## config.mk

```make
export PLATFORM = asap7
export DESIGN_NAME = ldm_stm_seq
export DESIGN_NICKNAME = d
export VERILOG_FILES = /design/src/rtl/ldm_stm_seq.sv
export SDC_FILE = /design/constraint.sdc
export NUM_CORES = 1
export LEC_CHECK = 0
export BUFFER_PORTS_ARGS = -buffer_cell BUFx2_ASAP7_75t_R
export CORE_MARGIN = 1.2
export CORE_UTILIZATION = 45
export CORNER = BC
export CTS_CLUSTER_SIZE = 28
export DETAILED_ROUTE_END_ITERATION = 6
export PLACE_DENSITY = 0.68
export SLEW_MARGIN = 25
export SYNTH_ARGS = -nofsm -noshare
export SYNTH_HDL_FRONTEND = slang
export SYNTH_SLANG_ARGS = --single-unit
```

## constraint.sdc

```tcl
# times in ps, capacitances in fF
create_clock -name clk -period 1300 [get_ports clk]
set_input_delay 195 -clock clk [delete_from_list [all_inputs] [get_ports clk]]
set_output_delay 195 -clock clk [all_outputs]
set_load 2 [all_outputs]
```

## src/rtl/ldm_stm_seq.sv

```systemverilog
// ldm_stm_seq: sequencer for ARM-style LDM/STM block transfers.
// One register moves per cycle, lowest-numbered register first, at ascending
// addresses. An optional base-register writeback cycle follows, then a
// single-cycle done pulse.
//
// Ports:
//   clk, rst             clock; synchronous active-high reset
//   start                request a transfer (only looked at in IDLE)
//   is_load              1 = LDM (mem -> rf), 0 = STM (rf -> mem)
//   pre, up, wback       P, U, W instruction bits
//   rn_idx, base         base register number and its value
//   reg_list             bit i selects register i
//   rf_ARs / rf_Rs       register-file read port (STM data)
//   rf_ARd/rf_wen/rf_wdata  register-file write port
//   mem_addr/mem_wen/mem_ren/mem_wdata/mem_rdata  data memory, combinational read
//   busy, done           busy in XFER/WBACK; done pulses for one cycle
//
// The strobes and addresses are decoded from registered state. The data paths
// rf_Rs -> mem_wdata and mem_rdata -> rf_wdata go straight through, so each
// register moves in the same cycle its address is presented.
module ldm_stm_seq (
  input  logic        clk,
  input  logic        rst,
  input  logic        start,
  input  logic        is_load,
  input  logic        pre,
  input  logic        up,
  input  logic        wback,
  input  logic [3:0]  rn_idx,
  input  logic [31:0] base,
  input  logic [15:0] reg_list,
  output logic [3:0]  rf_ARs,
  input  logic [31:0] rf_Rs,
  output logic [3:0]  rf_ARd,
  output logic        rf_wen,
  output logic [31:0] rf_wdata,
  output logic [31:0] mem_addr,
  output logic        mem_wen,
  output logic        mem_ren,
  output logic [31:0] mem_wdata,
  input  logic [31:0] mem_rdata,
  output logic        busy,
  output logic        done
);

  localparam int unsigned AW = 32;
  localparam int unsigned LW = 16;
  localparam int unsigned IW = 4;
  localparam int unsigned CW = 5;

  typedef enum logic [1:0] {
    S_IDLE  = 2'd0,
    S_XFER  = 2'd1,
    S_WBACK = 2'd2,
    S_DONE  = 2'd3
  } state_t;

  state_t          r_state;
  state_t          w_next;
  logic [LW-1:0]   r_list;
  logic [AW-1:0]   r_addr;
  logic [AW-1:0]   r_new_base;
  logic [IW-1:0]   r_rn_idx;
  logic            r_is_load;
  logic            r_do_wb;

  logic [CW-1:0]   w_cnt;
  logic [AW-1:0]   w_span;
  logic [AW-1:0]   w_start_addr;
  logic [AW-1:0]   w_new_base;
  logic            w_wb_ok;
  logic [IW-1:0]   w_idx;
  logic            w_last;

  // Popcount of the incoming list and the 4N byte span it covers.
  always_comb begin
    w_cnt = '0;
    for (int i = 0; i < int'(LW); i++) begin
      w_cnt = w_cnt + CW'(reg_list[i]);
    end
    w_span = AW'(w_cnt) << 2;
  end

  // Lowest transfer address from P/U; all arithmetic wraps mod 2^32.
  always_comb begin
    unique case ({pre, up})
      2'b01:   w_start_addr = base;
      2'b11:   w_start_addr = base + AW'(4);
      2'b00:   w_start_addr = base - w_span + AW'(4);
      default: w_start_addr = base - w_span;
    endcase
    w_new_base = up ? (base + w_span) : (base - w_span);
    // A load that includes the base register keeps the loaded value.
    w_wb_ok    = wback && !(is_load && reg_list[rn_idx]);
  end

  // Lowest set bit of the remaining list; descending scan so the lowest wins.
  always_comb begin
    w_idx = '0;
    for (int i = int'(LW) - 1; i >= 0; i--) begin
      if (r_list[i]) w_idx = IW'(i);
    end
    w_last = (r_list & (r_list - LW'(1))) == '0;
  end

  // State and operation registers.
  always_ff @(posedge clk) begin
    if (rst) begin
      r_state    <= S_IDLE;
      r_list     <= '0;
      r_addr     <= '0;
      r_new_base <= '0;
      r_rn_idx   <= '0;
      r_is_load  <= 1'b0;
      r_do_wb    <= 1'b0;
    end else begin
      r_state <= w_next;
      unique case (r_state)
        S_IDLE: begin
          if (start) begin
            r_list     <= reg_list;
            r_addr     <= w_start_addr;
            r_new_base <= w_new_base;
            r_rn_idx   <= rn_idx;
            r_is_load  <= is_load;
            r_do_wb    <= w_wb_ok;
          end
        end
        S_XFER: begin
          // Clearing the lowest set bit retires the register just moved.
          r_list <= r_list & (r_list - LW'(1));
          r_addr <= r_addr + AW'(4);
        end
        default: ;
      endcase
    end
  end

  // Next state and output decode.
  always_comb begin
    w_next    = r_state;
    busy      = 1'b0;
    done      = 1'b0;
    mem_addr  = '0;
    mem_wen   = 1'b0;
    mem_ren   = 1'b0;
    mem_wdata = '0;
    rf_ARs    = '0;
    rf_ARd    = '0;
    rf_wen    = 1'b0;
    rf_wdata  = '0;
    unique case (r_state)
      S_IDLE: begin
        if (start) w_next = (reg_list == '0) ? S_DONE : S_XFER;
      end
      S_XFER: begin
        busy     = 1'b1;
        mem_addr = r_addr;
        if (r_is_load) begin
          mem_ren  = 1'b1;
          rf_ARd   = w_idx;
          rf_wdata = mem_rdata;
          rf_wen   = 1'b1;
        end else begin
          rf_ARs    = w_idx;
          mem_wdata = rf_Rs;
          mem_wen   = 1'b1;
        end
        if (w_last) w_next = r_do_wb ? S_WBACK : S_DONE;
      end
      S_WBACK: begin
        busy     = 1'b1;
        rf_ARd   = r_rn_idx;
        rf_wdata = r_new_base;
        rf_wen   = 1'b1;
        w_next   = S_DONE;
      end
      default: begin
        done   = 1'b1;
        w_next = S_IDLE;
      end
    endcase
  end

endmodule

```

## asap7_excerpts/config.mk

```make
# Some lines of asap7/config.mk
# A value set with ?= is a default, which the design's own settings replace.
export DONT_USE_CELLS          = *x1p*_ASAP7* *xp*_ASAP7*
export DONT_USE_CELLS          += SDF* ICG*
export MIN_ROUTING_LAYER       ?= M2
export MIN_CLK_ROUTING_LAYER   ?= M4
export MAX_ROUTING_LAYER       ?= M7
```

## asap7_excerpts/tech.lef

```lef
# Some lines of asap7/lef/asap7_tech_1x_201209.lef
LAYER M2
  TYPE ROUTING ;
  DIRECTION HORIZONTAL ;
  WIDTH 0.018 ;
  PITCH 0.045 0.036 ;
END M2
LAYER M3
  TYPE ROUTING ;
  DIRECTION VERTICAL ;
  PITCH 0.036 ;
  WIDTH 0.018 ;
END M3
LAYER M4
  TYPE ROUTING ;
  DIRECTION HORIZONTAL ;
  PITCH 0.048 ;
  WIDTH 0.024 ;
END M4
LAYER M5
  TYPE ROUTING ;
  DIRECTION VERTICAL ;
  PITCH 0.048 ;
  WIDTH 0.024 ;
END M5
LAYER M6
  TYPE ROUTING ;
  DIRECTION HORIZONTAL ;
  PITCH 0.064 ;
  WIDTH 0.032 ;
END M6
LAYER M7
  TYPE ROUTING ;
  DIRECTION VERTICAL ;
  PITCH 0.064 ;
  WIDTH 0.032 ;
  TYPE ROUTING ;
  DIRECTION VERTICAL ;
END M7
# Some lines of asap7/lef/asap7sc7p5t_28_R_1x_220121a.lef
SITE asap7sc7p5t
  CLASS CORE ;
  SIZE 0.054 BY 0.270 ;
END asap7sc7p5t
```

## asap7_excerpts/setRC.tcl

```tcl
# Some lines of asap7/setRC.tcl
# kohm/um and fF/um, for estimates until the routed wires are extracted.
set_layer_rc -layer M2 -resistance 4.62311E-02 -capacitance 1.84542E-01
set_layer_rc -layer M3 -resistance 3.63251E-02 -capacitance 1.53955E-01
set_layer_rc -layer M4 -resistance 2.03083E-02 -capacitance 1.89434E-01
set_layer_rc -layer M5 -resistance 1.93005E-02 -capacitance 1.71593E-01
set_layer_rc -layer M6 -resistance 1.18619E-02 -capacitance 1.76146E-01
set_layer_rc -layer M7 -resistance 1.25311E-02 -capacitance 1.47030E-01
set_wire_rc -signal -resistance 3.23151E-02 -capacitance 1.73323E-01
set_wire_rc -clock -resistance 5.13971E-02 -capacitance 1.44549E-01
```

## asap7_excerpts/cells.lib

```liberty
/* An excerpt, not the whole library; the values are those that the flow read. Cells: for some kinds
   of gate, the type with the most total area after synthesis (run 1). It also covers part of the
   worst setup path after layout (run 1). Delay tables are given for some arcs of that path, cut to
   the rows and columns near its slews and loads. Of an arc's conditions, only those that set its
   delay on the path are kept. All files have the units and conditions of the first. Everything else
   is left out. */
/* asap7/lib/NLDM/asap7sc7p5t_AO_RVT_FF_nldm_211120.lib.gz */
library (asap7sc7p5t_AO_RVT_FF_nldm_211120) {
  delay_model : table_lookup;
  capacitive_load_unit (1,ff);
  leakage_power_unit : "1pW";
  time_unit : "1ps";
  voltage_unit : "1V";
  nom_temperature : 0;
  nom_voltage : 0.77;
  operating_conditions (PVT_0P77V_0C) {
    process : 1;
    temperature : 0;
    voltage : 0.77;
  }
  cell (AO21x1_ASAP7_75t_R) {
    area : 0.08748;
    leakage_power () {
      value : 82.0151;
    }
    pin (Y) {
      direction : output;
      function : "(A1 * A2) + (B)";
      max_capacitance : 46.08;
    }
    pin (A1) {
      direction : input;
      capacitance : 0.620008;
    }
    pin (A2) {
      direction : input;
      capacitance : 0.634173;
    }
    pin (B) {
      direction : input;
      capacitance : 0.634463;
    }
  }
}
/* asap7/lib/NLDM/asap7sc7p5t_INVBUF_RVT_FF_nldm_220122.lib.gz */
library (asap7sc7p5t_INVBUF_RVT_FF_nldm_211120) {
  lu_table_template (delay_template_7x7_x1) {
    variable_1 : input_net_transition;
    variable_2 : total_output_net_capacitance;
  }
  cell (BUFx2_ASAP7_75t_R) {
    area : 0.0729;
    leakage_power () {
      value : 86.9786;
    }
    pin (Y) {
      direction : output;
      function : "A";
      max_capacitance : 92.16;
    }
    pin (A) {
      direction : input;
      capacitance : 0.577042;
    }
  }
  cell (INVx1_ASAP7_75t_R) {
    area : 0.04374;
    pin (Y) {
      direction : output;
      function : "!A";
      max_capacitance : 46.08;
      timing () {
        related_pin : "A";
        timing_sense : negative_unate;
        timing_type : combinational;
        cell_rise (delay_template_7x7_x1) {
          index_1 ("10, 20, 40, 80, 160");
          index_2 ("1.44, 2.88");
          values ( \
            "8.77241, 12.5882", \
            "11.5546, 16.0743", \
            "15.3862, 21.4407", \
            "20.7902, 28.861", \
            "28.3053, 39.0587" \
          );
        }
      }
    }
    pin (A) {
      direction : input;
      capacitance : 0.683716;
    }
  }
}
/* asap7/lib/NLDM/asap7sc7p5t_OA_RVT_FF_nldm_211120.lib.gz */
library (asap7sc7p5t_OA_RVT_FF_nldm_211120) {
  lu_table_template (delay_template_7x7_x1) {
    variable_1 : input_net_transition;
    variable_2 : total_output_net_capacitance;
  }
  cell (OAI21x1_ASAP7_75t_R) {
    area : 0.11664;
    pin (Y) {
      direction : output;
      function : "(!A1 * !A2) + (!B)";
      max_capacitance : 46.08;
      timing () {
        related_pin : "B";
        timing_sense : negative_unate;
        timing_type : combinational;
        when : "(!A1 * A2)";
        cell_fall (delay_template_7x7_x1) {
          index_1 ("5, 10");
          index_2 ("1.44, 2.88");
          values ( \
            "7.94793, 10.8912", \
            "9.36725, 12.2977" \
          );
        }
      }
    }
    pin (A1) {
      direction : input;
      capacitance : 1.23921;
    }
    pin (A2) {
      direction : input;
      capacitance : 1.07892;
    }
    pin (B) {
      direction : input;
      capacitance : 1.37889;
    }
  }
}
/* asap7/lib/NLDM/asap7sc7p5t_SIMPLE_RVT_FF_nldm_211120.lib.gz */
library (asap7sc7p5t_SIMPLE_RVT_FF_nldm_250407) {
  lu_table_template (delay_template_7x7) {
    variable_1 : input_net_transition;
    variable_2 : total_output_net_capacitance;
  }
  cell (AND3x1_ASAP7_75t_R) {
    area : 0.08748;
    pin (Y) {
      direction : output;
      function : "(A * B * C)";
      max_capacitance : 46.08;
      timing () {
        related_pin : "A";
        timing_sense : positive_unate;
        timing_type : combinational;
        cell_rise (delay_template_7x7) {
          index_1 ("10, 20, 40");
          index_2 ("1.44, 2.88");
          values ( \
            "19.9042, 24.3472", \
            "22.4517, 26.9087", \
            "25.891, 30.4629" \
          );
        }
      }
    }
    pin (A) {
      direction : input;
      capacitance : 0.653322;
    }
    pin (B) {
      direction : input;
      capacitance : 0.612447;
    }
    pin (C) {
      direction : input;
      capacitance : 0.645417;
    }
  }
  cell (FAx1_ASAP7_75t_R) {
    area : 0.20412;
    pin (CON) {
      direction : output;
      function : "(!A * !B) + (!A * !CI) + (!B * !CI)";
      max_capacitance : 46.08;
      timing () {
        related_pin : "B";
        timing_sense : negative_unate;
        timing_type : combinational;
        when : "(!A * CI)";
        cell_rise (delay_template_7x7) {
          index_1 ("10, 20, 40, 80");
          index_2 ("0.72, 1.44, 2.88, 5.76");
          values ( \
            "16.3148, 20.2073, 27.7432, 42.5337", \
            "19.2649, 23.1567, 30.7468, 45.6211", \
            "24.4961, 29.095, 36.9912, 51.918", \
            "31.6941, 37.6216, 47.7828, 64.6741" \
          );
        }
      }
    }
    pin (SN) {
      direction : output;
      function : "(A * B * !CI) + (A * !B * CI) + (!A * B * CI) + (!A * !B * !CI)";
      max_capacitance : 46.08;
    }
    pin (A) {
      direction : input;
      capacitance : 2.04328;
    }
    pin (B) {
      direction : input;
      capacitance : 2.24198;
    }
    pin (CI) {
      direction : input;
      capacitance : 1.65129;
    }
  }
  cell (NAND2x2_ASAP7_75t_R) {
    area : 0.1458;
    pin (Y) {
      direction : output;
      function : "(!A) + (!B)";
      max_capacitance : 92.16;
      timing () {
        related_pin : "B";
        timing_sense : negative_unate;
        timing_type : combinational;
        cell_rise (delay_template_7x7) {
          index_1 ("80, 160");
          index_2 ("1.44, 2.88, 5.76");
          values ( \
            "18.4065, 23.1983, 30.8732", \
            "26.0384, 32.2279, 42.4121" \
          );
        }
      }
    }
    pin (A) {
      direction : input;
      capacitance : 2.09909;
    }
    pin (B) {
      direction : input;
      capacitance : 2.22176;
    }
  }
  cell (XNOR2x2_ASAP7_75t_R) {
    area : 0.16038;
    cell_leakage_power : 154.365;
    leakage_power () {
      value : 154.365;
    }
    pin (Y) {
      direction : output;
      function : "(A * B) + (!A * !B)";
      max_capacitance : 92.16;
    }
    pin (A) {
      direction : input;
      capacitance : 1.08224;
    }
    pin (B) {
      direction : input;
      capacitance : 1.01434;
    }
  }
}
/* asap7/lib/NLDM/asap7sc7p5t_SEQ_RVT_FF_nldm_220123.lib */
library (asap7sc7p5t_SEQ_RVT_FF_nldm_220123) {
  cell (DFFHQNx1_ASAP7_75t_R) {
    area : 0.2916;
    leakage_power () {
      value : 150.698;
    }
    pin (QN) {
      direction : output;
      function : "IQN";
      max_capacitance : 46.08;
    }
    pin (CLK) {
      direction : input;
      capacitance : 0.52201;
    }
    pin (D) {
      direction : input;
      capacitance : 0.62135;
    }
    ff (IQN,IQNN) {
      clocked_on : "CLK";
      next_state : "!D";
    }
  }
}
```

* Use of the excerpt's cells after synthesis (run 1) *
instances and area
  library cell                   number  area of all instances (µm²)
  DFFHQNx1                       88      25.661
  XNOR2x2                        70      11.227
  AO21x1                         123     10.760
  BUFx2                          119     8.675
  AND3x1                         76      6.648
  INVx1                          133     5.817
  OAI21x1                        41      4.782
  FAx1                           15      3.062
  NAND2x2                        1       0.146
  types not in the excerpt (36)  717     77.434
  total                          1383    154.213

* Cell delays on the worst setup path of the routed design (run 1) *
Extracted parasitics: loads include the wires, and delays are computed at the effective capacitance, not at the whole load.

launch
  path type = input port to flip-flop
  arrival at the input port = 195.0 ps

arc by arc
  library cell   pins     transitions  input wire delay (ps)  slew at the input (ps)  fanout  output load (fF)  arc delay (ps)
  BUFx2          A->Y     fall->fall   0.1                    0.2                     4       5.05              16.7
  FAx1           B->CON   fall->rise   0.4                    16.5                    3       3.33              31.9
  FAx1           CON->SN  rise->fall   0.0                    52.6                    1       2.67              25.2
  FAx1           B->CON   fall->rise   0.3                    56.3                    2       2.13              36.8
  FAx1           CON->SN  rise->fall   0.0                    47.1                    1       0.85              15.2
  INVx1          A->Y     fall->rise   0.1                    27.4                    1       2.27              15.9
  FAx1           B->CON   rise->fall   0.1                    20.4                    1       2.41              23.6
  FAx1           CON->SN  fall->rise   0.0                    33.8                    1       1.13              17.7
  INVx1          A->Y     rise->fall   0.2                    33.4                    1       1.85              13.4
  FAx1           CI->SN   fall->fall   0.3                    17.4                    3       4.69              78.6
  NAND2x2        B->Y     fall->rise   0.3                    95.4                    2       1.89              21.4
  INVx1          A->Y     rise->fall   0.1                    23.7                    1       1.70              11.5
  (+4 left out)  -        -            -                      -                       -       -                 -
  FAx1           CON->SN  rise->fall   0.0                    92.0                    2       2.01              26.9
  INVx1          A->Y     fall->rise   0.1                    45.4                    3       2.07              18.9
  AND3x1         A->Y     rise->rise   0.1                    23.5                    2       2.17              25.2
  OA21x2         A1->Y    rise->rise   0.2                    19.7                    2       2.00              20.9
  AND2x2         B->Y     rise->rise   0.2                    10.6                    1       1.43              16.1
  OAI21x1        B->Y     rise->fall   0.1                    8.7                     3       1.87              9.8
  AO221x1        A1->Y    fall->fall   0.1                    20.1                    10      8.06              42.1
  AO211x2        B->Y     fall->fall   1.4                    46.8                    15      13.47             40.2
  OR5x1          C->Y     fall->fall   1.2                    39.9                    7       7.15              55.7
  OR5x1          D->Y     fall->fall   0.9                    45.7                    1       0.54              36.1
  AO32x1         A2->Y    fall->fall   0.0                    10.5                    1       1.20              23.1
  AND2x4         B->Y     fall->fall   0.1                    14.0                    1       0.71              14.6

at the end point
  arrival = 1007.4 ps
  required time = 1350.3 ps
  slack = 342.9 ps

==> results.sh, run 1 <==
export IMPL_status="completed"
export IMPL_crit_path_end_kind="flip-flop"
export IMPL_clk_latency_ps=53
export IMPL_share_of_synthesized_area_occupied_by_flip_flops_and_latches_pct=16.6
export IMPL_combinational_family_with_the_most_area_after_synthesis="compound AO/OA/AOI/OAI gates"
export IMPL_fmaxAchievable_ghz=1.04
export IMPL_insertedDiodeCount=0
export IMPL_floorplan_core_area_sq_um=339
export IMPL_synth_ff_type="DFFHQNx1"
export IMPL_synth_adder_area_share_pct=2.75
export IMPL_grt_pass1_vias=12300
export IMPL_post_synth_most_frequent_cells="INVx1 (133), AO21x1 (123), BUFx2 (119)"
export IMPL_worst_endpoint_required_ps=1350
export IMPL_place_hpwl_um=3400
export IMPL_post_synth_cell_area_avg_sq_um=0.112
export IMPL_placement_io_buffers=231
export IMPL_cp_buffers_inverters=6
export IMPL_post_place_cells=1631
export IMPL_critical_path_top_delay_family="adder cells"
export IMPL_report_final_hold_viol_count=0
export IMPL_reg2reg_slack_ps=858
export IMPL_hold_depth=1
export IMPL_number_of_optimization_iterations_in_the_first_detailed_route_pass=6
export IMPL_synth_warnings=1
export IMPL_cts_tree="built"
export IMPL_numCtsBuffers=9
export IMPL_die_x_um=20.9
export IMPL_synth_cells=1383
export IMPL_post_cts_hold_buffer_count=0
export IMPL_final_layout_setup_total_negative_slack_ps=0
export IMPL_hold_ws_ps=36.9
export IMPL_ys_seq_elements=88
export IMPL_min_period_ps=957
export IMPL_critical_path_class="input pin to flip-flop"
export IMPL_grt_util_m4_pct=3.37
export IMPL_drt_wl_total_um=4540
export IMPL_grtUsageTotal_pct=12.0
export IMPL_yosys_area_share_xor_xnor_pct=8.97
export IMPL_drt_antenna_violating_nets=0
export IMPL_starting_utilization_of_the_core_area_pct=45.5
export IMPL_critical_path_startpoint_type="input pin"
export IMPL_postLayoutCellArea_sq_um=168
export IMPL_yosysTopAreaCell="DFFHQNx1"
export IMPL_dpl_instance_area_sq_um=166
export IMPL_drv_max_cap_violation_count=0
export IMPL_cts_root_to_sink_buffers=2
export IMPL_worst_ep_arrival_time_ps=1007
export IMPL_non_filler_instances=1647
export IMPL_min_path_type="flip-flop to flip-flop"
export IMPL_buffer_cell_driving_the_clock_tree_root="BUFx4"
export IMPL_detailedRoute_firstIterationViolations=327
export IMPL_synth_top_cells_by_area="DFFHQNx1 (17%), XNOR2x2 (7.3%), AO21x1 (7.0%), BUFx2 (5.6%), AND2x2 (5.2%)"
export IMPL_vias_per_cell=8.50
export IMPL_synth_compound_gate_area_share_pct=32.9
export IMPL_post_cts_setup_repair_bufs=0
export IMPL_leakage_nw=107
export IMPL_fp_dieArea_sq_um=437
export IMPL_synth_cell_type_count=45
export IMPL_fin_worst_skew_ps=4.40
export IMPL_post_synth_instance_area_sq_um=154
export IMPL_standard_cell_rows=68
export IMPL_cp_slowest_cell="FAx1"
export IMPL_post_route_cells_drive_above_1_share_pct=40.4
export IMPL_netlist_area_leader_share_pct=16.6
export IMPL_r2r_worst_path_cells=12
export IMPL_worst_path_largest_cell_delay_ps=81
export IMPL_final_max_slew_violation_count=0
export IMPL_regToRegStartpoint="r_addr[2]"
export IMPL_gp_congestion=0.621
export IMPL_routedWlPerCell_um=2.76
export IMPL_timing_max_slew_rel_slack_pct=35.5
export IMPL_synth_nets=1521
export IMPL_critical_path_top_cell_by_count="FAx1"
export IMPL_worst_pin_slew_ps=206
export IMPL_grt_pass1_wl_um=6720
export IMPL_vias=14000
export IMPL_rsz0062_at_grt="no"
export IMPL_power_ir_vdd_worst_mv=2.36
export IMPL_grt_start_max_net_pins=63
export IMPL_m3_usage_pct=22.7
export IMPL_cts_sinks=88
export IMPL_post_synth_top_count_cell="INVx1"
export IMPL_top_usage_layer="M2"
export IMPL_destination_of_the_worst_register_to_register_timing_path="r_addr[31]"
export IMPL_global_route_overflow_total=0
export IMPL_finalNetCount=1644
export IMPL_drc_errors=0
export IMPL_postLayoutSetupSlackWorst_ps=343
export IMPL_areaGrowthSynthToFinish_pct=9.10
export IMPL_async_reset_ff_share_pct=0
export IMPL_crit_chain="BUFx2, FAx1, FAx1, INVx1, FAx1, INVx1, FAx1, NAND2x2, INVx1, FAx1, INVx1, FAx1, FAx1, INVx1, AND3x1, OA21x2, AND2x2, OAI21x1, AO221x1, AO211x2, OR5x1, OR5x1, AO32x1, AND2x4"
export IMPL_post_synthesis_simple_gate_area_fraction_pct=28.5
export IMPL_clkTransAtPathRegs_ps=22
export IMPL_filler_cell_count=1880
export IMPL_dpl_worst_slack_ps=292
export IMPL_clock_tree_htree_level_count=3
export IMPL_global_routing_usage_on_m2_pct=29.9
export IMPL_crit_fanout=15
export IMPL_post_cts_resize_count=0
export IMPL_holdCritStartpoint="r_new_base[1]"
export IMPL_worstHoldEndpoint="r_new_base[1]"
export IMPL_floorplan_io_pins=232
export IMPL_setup_violations=0
export IMPL_power_density_nw_per_um2=3460
export IMPL_dieHeight_um=20.9
export IMPL_timing_final_crit_share_pct=73.6
-- worst register-to-register path: stages, from the launching register on --
cell	delay, ps
DFFHQNx1	62
OR5x1	47
OR4x1	43
OR4x1	41
OR5x1	47
OR3x1	34
OR3x1	32
OR3x1	32
OR3x1	29
AO21x1	18
NAND2x1	8
AND3x1	20
OA31x2	22
-- through the flow --
step / total power (W) / utilization [%]
floorplan: 0.000473 / -
global placement: 0.000514 / 49.0
detailed placement: 0.000517 / 49.0
CTS: 0.000581 / 49.6
global route: 0.000602 / 49.6
finish: 0.000583 / 49.6
-- per-layer routing --
layer / part of all wire (%) / vias to the layer above / wire length, um
M1: - / 5140 / -
M2: 38 / 7550 / 1710
M3: 45 / 1161 / 2030
M4: 14 / 151 / 648
M5: 3.3 / 0 / 151
M6: 0 / 0 / 0
M7: 0 / - / 0
-- layout make-up --
cell class	instances	area [sq um]	area share, %
Clock inverter	6	1.04	0.615
Tap cell	136	3.97	2.36
Multi-Input combinational cell	1031	113	67.1
Inverter	136	6.04	3.59
Clock buffer	10	1.04	0.615
Timing Repair Buffer	240	17.6	10.5
Sequential cell	88	25.7	15.3
-- cell families after synthesis --
group | count (synthesis)
flops | 88
compound gates | 441
xor+xnor | 86
buf+inv | 264
simple gates | 480
fa+ha+maj | 24
-- registers in the layout, indices dropped and copies added (netlist names) --
| signal | cells |
|---|---|
| r_addr | 32 |
| r_do_wb | 1 |
| r_is_load | 1 |
| r_list | 16 |
| r_new_base | 32 |
| r_rn_idx | 4 |
| r_state | 2 |
-- report_power, final --
group          internal (W)  switching, W
clock network     0.0000225     0.0000443
registers          0.000124     0.0000160
logic              0.000178      0.000198
total              0.000324      0.000258
-- how the worst max path moves through the flow --
stage | slack [ps] | cells past startpoint | endpoint | start
floorplan | 416 | 25 | r_addr[26] | reg_list[7]
global placement | 307 | 24 | r_addr[26] | reg_list[7]
detailed placement | 292 | 24 | r_addr[26] | reg_list[7]
CTS | 350 | 24 | r_addr[26] | reg_list[7]
global route | 317 | 24 | r_addr[26] | reg_list[7]
finish | 343 | 24 | r_addr[26] | reg_list[7]
-- placed cells by master (no fill, tap or decap), drive strengths merged, types with 60 or more instances in the layout --
cell type	netlist	layout
OA211	60	60
OR3	63	63
AND3	76	76
DFFHQN	88	88
BUF	128	250
XNOR2	73	73
INV	136	140
NAND2	71	71
NOR2	72	72
AO21	123	123
AND2	92	92
(Power assumes the default switching activity.)
==> run 2: changes to the inputs <==
==> constraint.sdc (replaced) <==
# times in ps, capacitances in fF
create_clock -name clk -period 922 [get_ports clk]
set_input_delay 138.3 -clock clk [delete_from_list [all_inputs] [get_ports clk]]
set_output_delay 138.3 -clock clk [all_outputs]
set_load 2 [all_outputs]
==> run 2 against run 1 <==
  * Setup slack got worse by 300 ps
  * Critical path depth unchanged
  * Flip-flop and latch count unchanged
  * Hold slack got worse by 0.13 ps
  * First-iteration DRC count decreased by 1.8%
  * Clock power increased by 62%
  * Global-route usage decreased by 0.12 points
  * Final area increased by 0.25%
  * Non-clock buffer count increased by 1
  * Register-to-register slack got worse by 370 ps
  * Core utilization increased by 0.12 points
  * Largest cell class unchanged
  * Largest power group unchanged
  * Highest routed layer unchanged
==> results.sh, run 2 (synthesis gave the netlist of run 1 again) <==
export IMPL_global_route_overflow_total=0
export IMPL_pwr_share_seq_pct=23.6
export IMPL_final_common_cell="BUFx2"
export IMPL_fp_dieArea_sq_um=437
export IMPL_post_cts_hold_buffer_count=0
export IMPL_gp_congestion=0.622
export IMPL_placement_io_buffers=231
export IMPL_grt_start_max_net_pins=66
export IMPL_clkTransAtPathRegs_ps=23
export IMPL_dpl_instance_area_sq_um=166
export IMPL_drc_errors=0
export IMPL_min_path_type="flip-flop to flip-flop"
export IMPL_power_density_nw_per_um2=4980
export IMPL_number_of_optimization_iterations_in_the_first_detailed_route_pass=4
export IMPL_timing_final_crit_share_pct=94.9
export IMPL_final_util_pct=49.7
export IMPL_status="completed"
export IMPL_report_final_hold_viol_count=0
export IMPL_buffer_cell_driving_the_clock_tree_root="BUFx4"
export IMPL_power_frac_clock_pct=12.8
export IMPL_critical_path_startpoint_type="input pin"
export IMPL_place_hpwl_um=3350
export IMPL_hold_ws_ps=36.8
export IMPL_cts_tree="built"
export IMPL_crit_fanout=15
export IMPL_clock_tree_htree_level_count=3
export IMPL_standard_cell_rows=68
export IMPL_starting_utilization_of_the_core_area_pct=45.5
export IMPL_floorplan_core_area_sq_um=339
export IMPL_numCtsBuffers=9
export IMPL_power_ir_vdd_worst_mv=3.04
export IMPL_drt_wl_total_um=4500
export IMPL_rsz0062_at_grt="no"
export IMPL_final_max_slew_violation_count=0
export IMPL_worst_ep_arrival_time_ps=927
export IMPL_top_regs="r_addr x32, r_new_base x32, r_list x16"
export IMPL_critical_path_class="input pin to flip-flop"
export IMPL_die_x_um=20.9
export IMPL_timing_max_slew_rel_slack_pct=27.3
export IMPL_insertedDiodeCount=0
export IMPL_clk_latency_ps=52
export IMPL_comb_power_share_pct=63.6
export IMPL_fmaxAchievable_ghz=1.14
export IMPL_areaGrowthSynthToFinish_pct=9.37
export IMPL_post_cts_setup_repair_bufs=0
export IMPL_drt_antenna_violating_nets=0
export IMPL_vias=13800
export IMPL_finalNetCount=1645
export IMPL_post_route_cells_drive_above_1_share_pct=40.4
export IMPL_leakage_nw=107
export IMPL_net_switching_power_w=0.000367
export IMPL_drv_max_cap_violation_count=0
export IMPL_post_cts_resize_count=0
export IMPL_fin_worst_skew_ps=4.26
export IMPL_dieHeight_um=20.9
export IMPL_grtUsageTotal_pct=11.9
export IMPL_non_filler_instances=1648
export IMPL_crit_path_end_kind="flip-flop"
export IMPL_routedWlPerCell_um=2.73
export IMPL_cts_sinks=88
export IMPL_grt_pass1_vias=12300
export IMPL_p_int_w=0.000474
export IMPL_min_period_ps=875
export IMPL_floorplan_io_pins=232
export IMPL_cts_root_to_sink_buffers=2
export IMPL_setup_violations=0
export IMPL_post_place_cells=1632
export IMPL_worst_pin_slew_ps=233
export IMPL_vias_per_cell=8.38
export IMPL_detailedRoute_firstIterationViolations=321
export IMPL_worst_endpoint_required_ps=974
export IMPL_postLayoutCellArea_sq_um=169
export IMPL_layout_cells_most_common_list="BUFx2 (232), INVx1 (133), AO21x1 (123)"
export IMPL_grt_pass1_wl_um=6670
export IMPL_swShare_pct=43.6
-- run 2: per-layer routing --
layer | GRT usage, % | share of wire (%) | up-vias | routed length [um]
M1 | - | - | 5140 | -
M2 | 28.8 | 38 | 7463 | 1720
M3 | 23.0 | 45 | 1063 | 2050
M4 | 3.55 | 13 | 137 | 594
M5 | 2.75 | 3.2 | 0 | 142
M6 | 0 | 0 | 0 | 0
M7 | 0 | 0 | - | 0
-- run 2: worst paths after layout --
path,from,endpoint,cells past startpoint,slack (ps)
setup reg to reg,r_addr[2],r_addr[31],12,484
hold / removal,r_new_base[1],r_new_base[1],1,37
hold reg to reg,r_new_base[1],r_new_base[1],1,37
setup / recovery,reg_list[7],r_addr[26],24,47
-- run 2: worst max-delay path: stages --
cell and delay (ps):
BUFx2 17, FAx1 56, FAx1 52, INVx1 16
FAx1 42, INVx1 14, FAx1 77, NAND2x2 22
INVx1 12, FAx1 60, INVx1 20, FAx1 36
FAx1 56, INVx1 19, AND3x1 25, OA21x2 21
AND2x2 17, OAI21x1 10, AO221x1 42, AO211x2 39
OR5x1 54, OR5x1 36, AO32x1 23, AND2x4 15
-- run 2: area by class of cell --
cell class                 count  area (sq um)
tap                          136          3.97
inverter                     136          6.04
clock inverter                 5         0.977
fill                        1877           170
timing repair buffer         241          17.7
clock buffer                  11          1.43
sequential                    88          25.7
multi-input combinational   1031           113
-- run 2: power by group through the flow --
stage | Sequential [W] | Clock [W] | Combinational [W]
finish | 0.000198 | 0.000108 | 0.000535
global route | 0.000199 | 0.000112 | 0.000555
CTS | 0.000198 | 0.000108 | 0.000531
detailed placement | 0.000203 | 0 | 0.000529
global placement | 0.000203 | 0 | 0.000525
floorplan | 0.000197 | 0 | 0.000470
-- run 2: per-stage QoR --
step | setup TNS [ps] | power [W] | setup WS (ps)
2_1_floorplan | 0 | 0.000667 | 94.9
3_3_place_gp | 0 | 0.000729 | 13.7
3_5_place_dp | -2.59 | 0.000732 | -2.59
4_1_cts | 0 | 0.000837 | 53.0
5_1_grt | 0 | 0.000867 | 25.7
6_report | 0 | 0.000840 | 46.9
